## config.mk

```make
export PLATFORM = ihp-sg13g2
export DESIGN_NAME = stream_min2_finder
export DESIGN_NICKNAME = d
export VERILOG_FILES = /design/src/rtl/stream_min2_finder.sv
export SDC_FILE = /design/constraint.sdc
export NUM_CORES = 1
export LEC_CHECK = 0
export ABC_AREA = 1
export BUFFER_PORTS_ARGS = -buffer_cell sg13g2_buf_2
export CAP_MARGIN = 10
export CORE_UTILIZATION = 30
export CTS_BUF_LIST = sg13g2_buf_8
export CTS_CLUSTER_SIZE = 5
export DETAILED_ROUTE_END_ITERATION = 8
export SETUP_SLACK_MARGIN = 0.15
export SLEW_MARGIN = 20
export SYNTH_ARGS = -nofsm -noshare
export SYNTH_HDL_FRONTEND = slang
export SYNTH_SLANG_ARGS = --single-unit
```

## constraint.sdc

```tcl
create_clock -name clk -period 1.6 [get_ports clk]
set_clock_uncertainty 0.15 [all_clocks]
set_input_delay 0.08 -clock clk [delete_from_list [all_inputs] [get_ports clk]]
set_output_delay 0.08 -clock clk [all_outputs]
set_load 0.05 [all_outputs]
```

## src/rtl/stream_min2_finder.sv

```systemverilog
// stream_min2_finder: scans a DEPTH-element frame arriving on a valid/ready
// stream and reports the two smallest (mode 0) or two largest (mode 1)
// unsigned values together with their frame indices.
module stream_min2_finder #(
  parameter int WIDTH = 4,
  parameter int DEPTH = 16,
  parameter int IDX_W = $clog2(DEPTH)
) (
  input  logic             clk,
  input  logic             rst_n,
  input  logic             start,
  input  logic             mode,
  input  logic             in_valid,
  input  logic [WIDTH-1:0] in_data,
  output logic             in_ready,
  output logic             busy,
  output logic             done,
  output logic [WIDTH-1:0] ext1,
  output logic [WIDTH-1:0] ext2,
  output logic [IDX_W-1:0] idx1,
  output logic [IDX_W-1:0] idx2
);

  typedef enum logic [1:0] {IDLE, SCAN, DONE} state_t;

  state_t           state, state_nxt;
  logic             mode_q;   // mode latched on accepted start
  logic [IDX_W-1:0] cnt;      // index of the next beat in the frame
  logic             e2v;      // ext2 holds a real element
  logic             accept;
  logic             last;

  // Strict "better" compare: ties never win, so earlier occurrences stick.
  function automatic logic better(input logic [WIDTH-1:0] a,
                                  input logic [WIDTH-1:0] b,
                                  input logic             m);
    return m ? (a > b) : (a < b);
  endfunction

  assign in_ready = (state == SCAN);
  assign busy     = (state == SCAN);
  assign done     = (state == DONE);
  assign accept   = in_valid && in_ready;
  assign last     = (cnt == IDX_W'(DEPTH - 1));

  // State register.
  always_ff @(posedge clk or negedge rst_n) begin
    if (!rst_n) state <= IDLE;
    else        state <= state_nxt;
  end

  // Next-state: frame runs for exactly DEPTH accepted beats, DONE lasts one cycle.
  always_comb begin
    state_nxt = state;
    case (state)
      IDLE:    if (start) state_nxt = SCAN;
      SCAN:    if (accept && last) state_nxt = DONE;
      DONE:    state_nxt = IDLE;
      default: state_nxt = IDLE;
    endcase
  end

  // Datapath: frame setup on start, running top-2 update per accepted beat.
  always_ff @(posedge clk or negedge rst_n) begin
    if (!rst_n) begin
      mode_q <= 1'b0;
      cnt    <= '0;
      e2v    <= 1'b0;
      ext1   <= '0;
      ext2   <= '0;
      idx1   <= '0;
      idx2   <= '0;
    end else if (state == IDLE && start) begin
      mode_q <= mode;
      cnt    <= '0;
      e2v    <= 1'b0;
    end else if (accept) begin
      // Hold at DEPTH-1 on the last beat so the counter never wraps.
      if (!last) cnt <= cnt + IDX_W'(1);
      if (cnt == '0) begin
        ext1 <= in_data;
        idx1 <= '0;
        e2v  <= 1'b0;
      end else if (better(in_data, ext1, mode_q)) begin
        ext2 <= ext1;
        idx2 <= idx1;
        ext1 <= in_data;
        idx1 <= cnt;
        e2v  <= 1'b1;
      end else if (!e2v || better(in_data, ext2, mode_q)) begin
        // Duplicates of ext1 land here, so ext2 == ext1 is possible.
        ext2 <= in_data;
        idx2 <= cnt;
        e2v  <= 1'b1;
      end
    end
  end

endmodule

```

==> results of run 1 <==
path summary, 6_finish.rpt:
path | startpoint | end | cells after the start | slack, ns
max reg2reg | ext1[3] | ext2[0] | 13 | 0.27
max in group asynchronous | rst_n | idx2[1] | 3 | 0.63
min reg2reg | idx2[1] | idx2[1] | 2 | 0.14
min | in_data[2] | ext1[2] | 3 | 0.008
min in group asynchronous | rst_n | idx2[0] | 2 | 0.36
max | ext1[3] | ext2[0] | 13 | 0.27
cells in the mapped netlist (2+ instances only):
cell	number	area share, %
o21ai_1	3	1.1
a21oi_1	6	2.1
nand2b_1	3	1.1
nor2_2	2	0.84
nand2_1	91	25
a21oi_2	2	1.1
nor3_1	3	1.1
dfrbpq_1	24	45
nor2_1	16	4.5
inv_1	18	3.8
xnor2_1	2	1.1
nand2_2	8	3.4
nand3_1	10	3.5
layout by cell type (no fill, tap or decap), types with 5 or more instances in the layout:
cell type | Yosys | final
inv_1 | 18 | 18
buf_8 | 1 | 5
nand2_1 | 91 | 90
buf_1 | 1 | 7
nor2_1 | 16 | 16
dfrbpq_1 | 24 | 23
nand3_1 | 10 | 10
nand2_2 | 8 | 9
buf_2 | 1 | 27
a21oi_1 | 6 | 6
critical path, delay by kind of cell (launching register included):
kind	cells	cell delay (ns)
buffers and inverters	2	0.18
flip-flops	1	0.24
AND/OR/NAND/NOR	11	0.66
area by class of cell:
| cell class | count | area [sq um] | area share, % |
|---|---|---|---|
| multi-input cells | 153 | 1263 | 41.60 |
| flip-flops and latches | 24 | 1178 | 38.79 |
| repair buffers | 38 | 361.1 | 11.89 |
| clock buffers | 5 | 117.9 | 3.885 |
| inverters | 20 | 116.1 | 3.825 |
layer usage:
| layer | track usage [%] | up-vias |
|---|---|---|
| Metal5 | 0 | - |
| Metal4 | 0 | 0 |
| Metal3 | 6.644 | 8 |
| Metal2 | 10.46 | 539 |
| Metal1 | - | 726 |
flip-flops by register name (all words and copies together), names as in the netlist:
signal and flops:
idx1 4, mode_q 1, state 2, ext1 4, e2v 1, ext2 4, cnt 4, idx2 4
power groups by stage:
stage	clock (mW)	sequential, mW	combinational (mW)
after global placement	0	1.34	1.31
after CTS	0.383	1.33	1.33
final	0.374	1.33	1.32
after global routing	0.407	1.36	1.46
after detailed placement	0	1.34	1.31
after floorplan	0	1.58	0.745
logic make-up after synthesis:
| group | Yosys count | share of synthesized area, % |
|---|---|---|
| buf+inv | 23 | 6.022 |
| compound gates | 14 | 5.741 |
| xor+xnor | 2 | 1.120 |
| flops | 24 | 45.38 |
| simple gates | 137 | 41.74 |
through the flow:
stage               utilization [%]  cell area [sq um]  worst slack [ns]  instances  hold WS (ns)
detailed placement            33.79               2840            0.2437        230        0.1106
finish                        36.12               3035            0.2744        240      0.008116
global placement              33.79               2840            0.2491        230        0.1097
CTS                           35.97               3023            0.2258        239     0.0005295
floorplan                         -               2591            0.2106        200       0.02701
global route                  36.12               3035            0.1523        240      0.006421
what timing repair did:
| action | CTS | global route |
|---|---|---|
| setup buffers | 0 | 1 |
| hold buffers | 4 | 0 |
| setup endpoints to repair | 0 | 15 |
| gates resized for setup | 0 | 2 |
| endpoints found under the hold margin | 6 | 0 |
==> run_results.csv, run 1 <==
group,metric,value,unit
setup_path,cp_common_cell,"nand2_1",
synthesis,syn_inst,200,
setup_path,crit_chain,"nor2_2 -> inv_1 -> nand2_1 -> nor2b_2 -> nand2_1 -> nand2b_2 -> nand2_2 -> nand2_2 -> buf_1 -> nand2_1 -> nand2_1 -> nand2_1 -> nand2_1",
power_and_ir_drop,power.total,3.022,mW
floorplanning,die_width,127.9,um
floorplanning,initial_utilization,30.83,%
detailed_routing,drc,0,
detailed_routing,drt_wl_total,4699,um
outcome,status,"complete, no violations",
global_routing,grt_pass1_vias,1235,
power_and_ir_drop,p_sw,1.185,mW
detailed_routing,postRouteAntennaNets,0,
layout,drive_above_1_share,20.83,%
detailed_routing,wl_metal3,2012,um
synthesis,synth_top_flop_cell,"dfrbpq_1",
clock_network,cts_made_buffers,5,
clock_network,clkSlewWorstSetupHoldPaths,0.03,ns
layout,n_fill_cell,560,
global_routing,antenna_found_initial,0,
power_and_ir_drop,seqPwrFrac,44.0,%
sta,relSlewSlack,89.92,%
global_routing,grt_pass1_wl,7437,um
detailed_routing,num_vias,1273,
power_and_ir_drop,p_comb_share,43.6,%
power_and_ir_drop,netSwitchingFraction,39.21,%
setup_path,cpMaxStageDelayCell,"dfrbpq_1",
synthesis,ys_seq_elements,24,
setup_path,critPathKind,"reg -> reg",
clock_network,clk_latency,0.14,ns
setup_path,arrival,1.20,ns
detailed_routing,first_iter_violations,49,
global_routing,grt_max_degree,9,
detailed_routing,drt_pre_antenna_iters,4,
sta,drv_fanout,0,
floorplanning,io_pins,28,
sta,fin_crit_sh,82.85,%
detailed_routing,wl_metal2,2654,um
setup_path,cp_max_fo,5,
worst_hold_path,hold_class,"in -> reg",
power_and_ir_drop,internal_power,1.837,mW
placed_design,gp_congestion,0.4611,
floorplanning,die_area,0.01637,sq mm
power_and_ir_drop,power.density,995.5,mW/mm^2
placed_design,dp_hpwl,3847,um
detailed_routing,wl_per_cell,19.58,um
sta,tns,0,ns
sta,final_hold_viol_count,0,
synthesis,synth_area_per_cell,12.95,sq um
synthesis,yosysSeqAreaShare,45.38,%
setup_path,end_kind,"flip-flop",
sta,drv_slew,0,
setup_path,max_stage_delay,0.24,ns
clock_network,clk_path_buf_depth,2,
floorplanning,coreArea,0.008404,sq mm
power_and_ir_drop,p_clk_share,12.4,%
job,max-cap-violations,0,
floorplanning,die_h,127.9,um
floorplanning,n_tap_cell,0,
sta,setup_viol,0,
layout,fin_nets,251,
power_and_ir_drop,peakVddDrop,5180,uV
synthesis,ys_warn_count,1,
floorplanning,fp-row-count,24,
clock_network,htree_levels,2,
layout,area_delta_synth_final,17.16,%
placed_design,port_buffers,27,
detailed_routing,vias_per_cell,5.304,
sta,rsz0062_at_grt,"false",
synthesis,synth.distinct_cells,25,
setup_path,cp-start-kind,"flip-flop",
detailed_routing,routed-wl-metal4,32,um
power_and_ir_drop,leakagePower,348.8,nW
setup_path,crit_required,1.48,ns
clock_network,cts.sinks,24,
synthesis,syn_nets,209,
global_routing,grt-ovfl-total,0,
sta,tightest_slew,0.2527,ns
sta,max_freq,0.7544,GHz
detailed_routing,dr.max_layer_used,"Metal4",
synthesis,synth_area,0.002591,sq mm
clock_network,cts_tree,"done",
layout,insertedDiodeCount,0,
sta,period_needed,1.326,ns
global_routing,grt_usage,4.167,%
clock_network,cts_root_buf,"buf_8",
No activity file was read; power rests on OpenSTA's default activity.
==> run 2, diff against run 1 <==
- ABC_AREA: 1 -> 0
- clock period: 1.6 -> 1.1 ns (I/O delays scaled with it)
==> run 2 against run 1 <==
Against the previous run: the run now ends with setup timing unresolved; maximum frequency decreased by 10%; hold slack got worse by 0.0033 ns; sequential cell count unchanged; final area increased by 13%; critical path depth decreased by 5; clock power increased by 52%; first-iteration DRC count increased by 57%; sequential share of layout area decreased by 4.3 points.
==> run_results.csv, run 2 <==
group,metric,value,unit
outcome,status,"finished, violations left",
outcome,violations,"setup timing",
layout,final_common_cell,"buf_1",
synthesis,yosys.area.top_type,"dfrbpq_1",
worst_hold_path,hold_class,"in -> async",
setup_path,r2r_slack,-0.37,ns
floorplanning,die_width,123.8,um
synthesis,syn_nets,152,
setup_path,end_kind,"flip-flop",
sta,tns,-4.767,ns
sta,setup_ws,-0.3727,ns
detailed_routing,postRouteAntennaNets,0,
layout,fin_nets,260,
clock_network,cts_made_buffers,5,
clock_network,clk_latency,0.14,ns
global_routing,grt-ovfl-total,0,
layout,n_fill_cell,470,
synthesis,synth-simple-area-share,21.93,%
floorplanning,io_pins,28,
layout,seqCellArea,0.001188,sq mm
layout,layout.cells.most_common_list,"buf_1, buf_2, dfrbpq_1",
layout,multi_input_area,0.001107,sq mm
clock_network,cts.sinks,24,
placed_design,placed_area,0.003026,sq mm
global_routing,grt_usage,4.906,%
global_routing,grt_pass1_vias,1388,
clock_network,clkSlewWorstSetupHoldPaths,0.03,ns
job,max-cap-violations,0,
clock_network,clk_path_buf_depth,2,
detailed_routing,drt_wl_total,5230,um
placed_design,gp_congestion,0.4699,
sta,drv_slew,0,
detailed_routing,first_iter_violations,77,
layout,insertedDiodeCount,0,
sta,final_hold_viol_count,0,
setup_path,arrival,1.35,ns
global_routing,grt_pass1_wl,8452,um
synthesis,synth_area,0.002366,sq mm
setup_path,crit_required,0.98,ns
placed_design,dp_hpwl,3950,um
sta,rsz0062_at_grt,"true",
clock_network,cts_tree,"done",
detailed_routing,num_vias,1307,
sta,relSlewSlack,92.55,%
synthesis,synth_top_flop_cell,"dfrbpq_1",
layout,area_delta_synth_final,45.48,%
floorplanning,die_h,123.8,um
synthesis,synth_area_per_cell,16.55,sq um
setup_path,cp_max_fo,4,
power_and_ir_drop,peakVddDrop,7222,uV
synthesis,yosysMostFrequentCell,"dfrbpq_1",
power_and_ir_drop,power.density,1445,mW/mm^2
floorplanning,fp-row-count,23,
synthesis,ys_seq_elements,24,
global_routing,grt_max_degree,9,
setup_path,cp-start-kind,"flip-flop",
layout,fin_area,0.003442,sq mm
synthesis,yosysSeqAreaShare,49.69,%
synthesis,synth_xor_area_share,1.840,%
sta,setup_viol,16,
synthesis,synth_area_leaders,"dfrbpq_1, a221oi_1, mux2_1",
clock_network,htree_levels,2,
floorplanning,initial_utilization,30.81,%
sta,drv_fanout,0,
detailed_routing,vias_per_cell,5.187,
synthesis,synth_top_area_share,49.69,%
floorplanning,die_area,0.01533,sq mm
detailed_routing,drt_pre_antenna_iters,4,
detailed_routing,wl_per_cell,20.75,um
global_routing,antenna_found_initial,0,
synthesis,synth_comb_area_leader,"simple AND/OR/NAND/NOR gates",
layout,drive_above_1_share,28.17,%
sta,tightest_slew,0.1867,ns
synthesis,synth.distinct_cells,26,
synthesis,synth_mux_area_share,5.368,%
synthesis,yosys-top-cells-count,"dfrbpq_1, inv_1, nor3_1",
clock_network,cts_root_buf,"buf_8",
sta,fin_crit_sh,133.9,%
synthesis,syn_inst,143,
synthesis,ys_warn_count,1,
floorplanning,n_tap_cell,0,
setup_path,critPathKind,"reg -> reg",
synthesis,synth_compound_area_share,15.49,%
detailed_routing,drc,0,
placed_design,port_buffers,27,
floorplanning,coreArea,0.007679,sq mm
sta,period_needed,1.473,ns
power_and_ir_drop,leakagePower,285.7,nW
sta,max_freq,0.6790,GHz
[run 2: report_power, final]
part,switching [mW],total (mW),internal [mW]
clock,0.225,0.569,0.344
sequential,0.174,1.94,1.77
combinational,1.36,2.46,1.11
[run 2: critical path, cell delays in order (launching register included)]
cell and delay (ns):
dfrbpq_2 0.19, or2_1 0.11, a221oi_1 0.17, buf_1 0.12, nand2_2 0.07, a21o_1 0.14, o21ai_1 0.11, buf_2 0.14
mux2_1 0.16
[run 2: final cells by class]
type / instances / area share [%]
flip-flops and latches: 24 / 34.53
multi-input cells: 99 / 32.16
repair buffers: 106 / 26.62
clock buffers: 5 / 3.426
inverters: 15 / 2.794
clock inverters: 3 / 0.4744
[run 2: what timing repair did]
| item | in CTS | in global routing |
|---|---|---|
| pin swaps | 13 | 12 |
| endpoints found under the setup margin | 23 | 26 |
| resized for setup | 10 | 19 |
| setup buffers | 11 | 9 |
| endpoints found under the hold margin | 1 | 0 |
| hold buffers | 1 | 0 |
[run 2: path summary, 6_finish.rpt]
kind / startpoint / endpoint / cells past startpoint
setup / recovery: ext1[3] / ext2[2] / 8
hold / removal: rst_n / idx1[1] / 1
setup reg to reg: ext1[3] / ext2[2] / 8
hold reg to reg: idx2[0] / idx2[0] / 2
max in group asynchronous: rst_n / ext1[3] / 2
min in group clk: in_valid / state[0] / 3
[run 2: kinds of logic after synthesis]
family                    count (synthesis)
AOI/OAI and AO/OA                        31
xor gates and xnor gates                  3
muxes                                     7
and+or+nand+nor                          58
DFF                                      24
buffers and inverters                    20
[run 2: metrics by stage]
stage	hold WS, ns	std cells	setup WS, ns	utilization [%]	power (mW)
final	0.004810	252	-0.3727	44.83	4.974
after global routing	0.009527	252	-0.4553	44.83	5.292
after CTS	0.005174	243	-0.3293	43.08	4.829
after detailed placement	0.07030	223	-0.3296	39.41	4.107
after global placement	0.06760	223	-0.3059	39.41	4.079
after floorplan	0.0005667	143	-0.2811	-	3.345
[run 2: per-layer routing]
| metal | routed length, um | track usage (%) | vias up | share of wire (%) |
|---|---|---|---|---|
| Metal4 | 10 | 0 | 0 | 0.19 |
| Metal2 | 3112 | 12.88 | 560 | 60 |
| Metal1 | - | - | 743 | - |
| Metal3 | 2107 | 7.457 | 4 | 40 |
| Metal5 | 0 | 0 | - | 0 |
==> run 3, diff against run 2 <==
- BUFFER_PORTS_ARGS: -buffer_cell sg13g2_buf_2 -> -buffer_cell sg13g2_buf_4
- CELL_PAD_IN_SITES_DETAIL_PLACEMENT: default -> 1
- CELL_PAD_IN_SITES_GLOBAL_PLACEMENT: default -> 1
- CORE_ASPECT_RATIO: default -> 2
- PLACE_DENSITY_LB_ADDON: default -> 0.1
==> run 3 against run 2 <==
Against the previous run: the flow still finishes with violations (setup timing); sequential share of layout area fell by 3.5 points; hold slack improved by 0.011 ns; clock power rose by 0.7%; die area rose by 2.5%; final area rose by 11%; critical path type unchanged; largest cell class is now non-clock buffers; largest power group unchanged.
==> run_results.csv, run 3 (synthesis results as in run 2) <==
group,metric,value,unit
outcome,status,"finished, violations left",
outcome,violations,"setup timing",
sta,final_hold_viol_count,0,
layout,final_common_cell,"buf_1",
setup_path,critPathKind,"reg -> reg",
sta,max_freq,0.6671,GHz
placed_design,gp_congestion,0.4888,
detailed_routing,postRouteAntennaNets,0,
layout,area_delta_synth_final,61.89,%
detailed_routing,first_iter_violations,72,
clock_network,htree_levels,2,
floorplanning,n_tap_cell,0,
floorplanning,die_width,97.80,um
sta,drv_slew,0,
setup_path,arrival,1.37,ns
placed_design,post-place-cells,221,
layout,drive_above_1_share,35.46,%
floorplanning,io_pins,28,
sta,period_needed,1.499,ns
layout,fin_area,0.003830,sq mm
global_routing,grt_pass1_wl,10140,um
layout,finalNonFillerCells,251,
power_and_ir_drop,power.density,1462,mW/mm^2
clock_network,cts_root_buf,"buf_8",
global_routing,grt_pass1_vias,1456,
placed_design,dp_slack,-0.3549,ns
floorplanning,die_h,160.6,um
placed_design,port_buffers,27,
worst_hold_path,hold_class,"in -> reg",
sta,drv_fanout,0,
detailed_routing,drt_wl_total,6614,um
floorplanning,coreArea,0.007548,sq mm
power_and_ir_drop,power.total,5.599,mW
worst_hold_path,holdPathStages,3,
sta,setup_ws,-0.3989,ns
setup_path,end_kind,"flip-flop",
setup_path,cp-start-kind,"flip-flop",
detailed_routing,vias_per_cell,5.741,
sta,holdWs,0.01614,ns
detailed_routing,drt_pre_antenna_iters,4,
global_routing,antenna_found_initial,0,
placed_design,placed_area,0.003177,sq mm
floorplanning,initial_utilization,31.35,%
setup_path,cp_max_fo,4,
clock_network,clk_path_buf_depth,2,
sta,fin_crit_sh,136.3,%
placed_design,dp_hpwl,5116,um
global_routing,grt-ovfl-total,0,
sta,rsz0062_at_grt,"true",
global_routing,grt_usage,6.129,%
sta,setup_viol,16,
layout,layout.cells.most_common_list,"buf_1, buf_4, inv_1, dfrbpq_1, buf_8",
clock_network,clk_latency,0.14,ns
sta,relSlewSlack,91.38,%
clock_network,cts.sinks,24,
detailed_routing,num_vias,1441,
global_routing,grt_max_degree,9,
floorplanning,fp-row-count,32,
layout,fin_util,50.75,%
detailed_routing,drc,0,
detailed_routing,wl_per_cell,26.35,um
layout,fin_nets,259,
clock_network,clkSlewWorstSetupHoldPaths,0.03,ns
setup_path,r2r_slack,-0.40,ns
layout,insertedDiodeCount,0,
power_and_ir_drop,leakagePower,237.9,nW
sta,tns,-5.464,ns
power_and_ir_drop,peakVddDrop,9187,uV
setup_path,crit_required,0.97,ns
clock_network,cts_made_buffers,5,
sta,tightest_slew,0.2162,ns
floorplanning,die_area,0.01570,sq mm
setup_path,reg2reg_depth,8,
job,max-cap-violations,0,
clock_network,cts_tree,"done",
## run 3: cell type report
type | count | area [sq um]
clock buffers | 5 | 117.9
inverters | 15 | 92.53
repair buffers | 105 | 1208
multi-input cells | 99 | 1205
clock inverters | 3 | 16.33
flip-flops and latches | 24 | 1190
fillers | 518 | 3718
## run 3: path summary, 6_finish.rpt
path                             to     start
setup reg to reg            ext2[3]   ext1[2]
hold / removal             state[0]  in_valid
max in group asynchronous   ext2[3]     rst_n
min in group asynchronous   idx1[1]     rst_n
hold reg to reg             idx2[0]   idx2[0]
setup / recovery            ext2[3]   ext1[2]
## run 3: power breakdown
part | internal [mW] | switching (mW)
Clock | 0.344 | 0.229
Sequential | 1.77 | 0.202
Combinational | 1.50 | 1.55
## run 3: timing repair
item,4_1_cts,5_1_grt
hold buffers,3,0
setup buffers,10,9
pin swaps,16,18
resized for setup,29,23
endpoints found under the setup margin,25,33
hold endpoints to repair,6,0
## run 3: per-layer routing
layer   wire [um]  up-vias  GRT usage [%]
Metal2       4332      663          19.36
Metal3       1993       39          6.533
Metal5          0        -              0
Metal4        289        0         0.1222
Metal1          -      739              -
## run 3: worst max-delay path: stages, from the launching register on
cell and delay [ns]:
dfrbpq_2 0.19, buf_1 0.07, xor2_1 0.09, a221oi_1 0.13
nand2_1 0.13, a21o_1 0.14, o21ai_1 0.15, buf_4 0.15
mux2_1 0.17
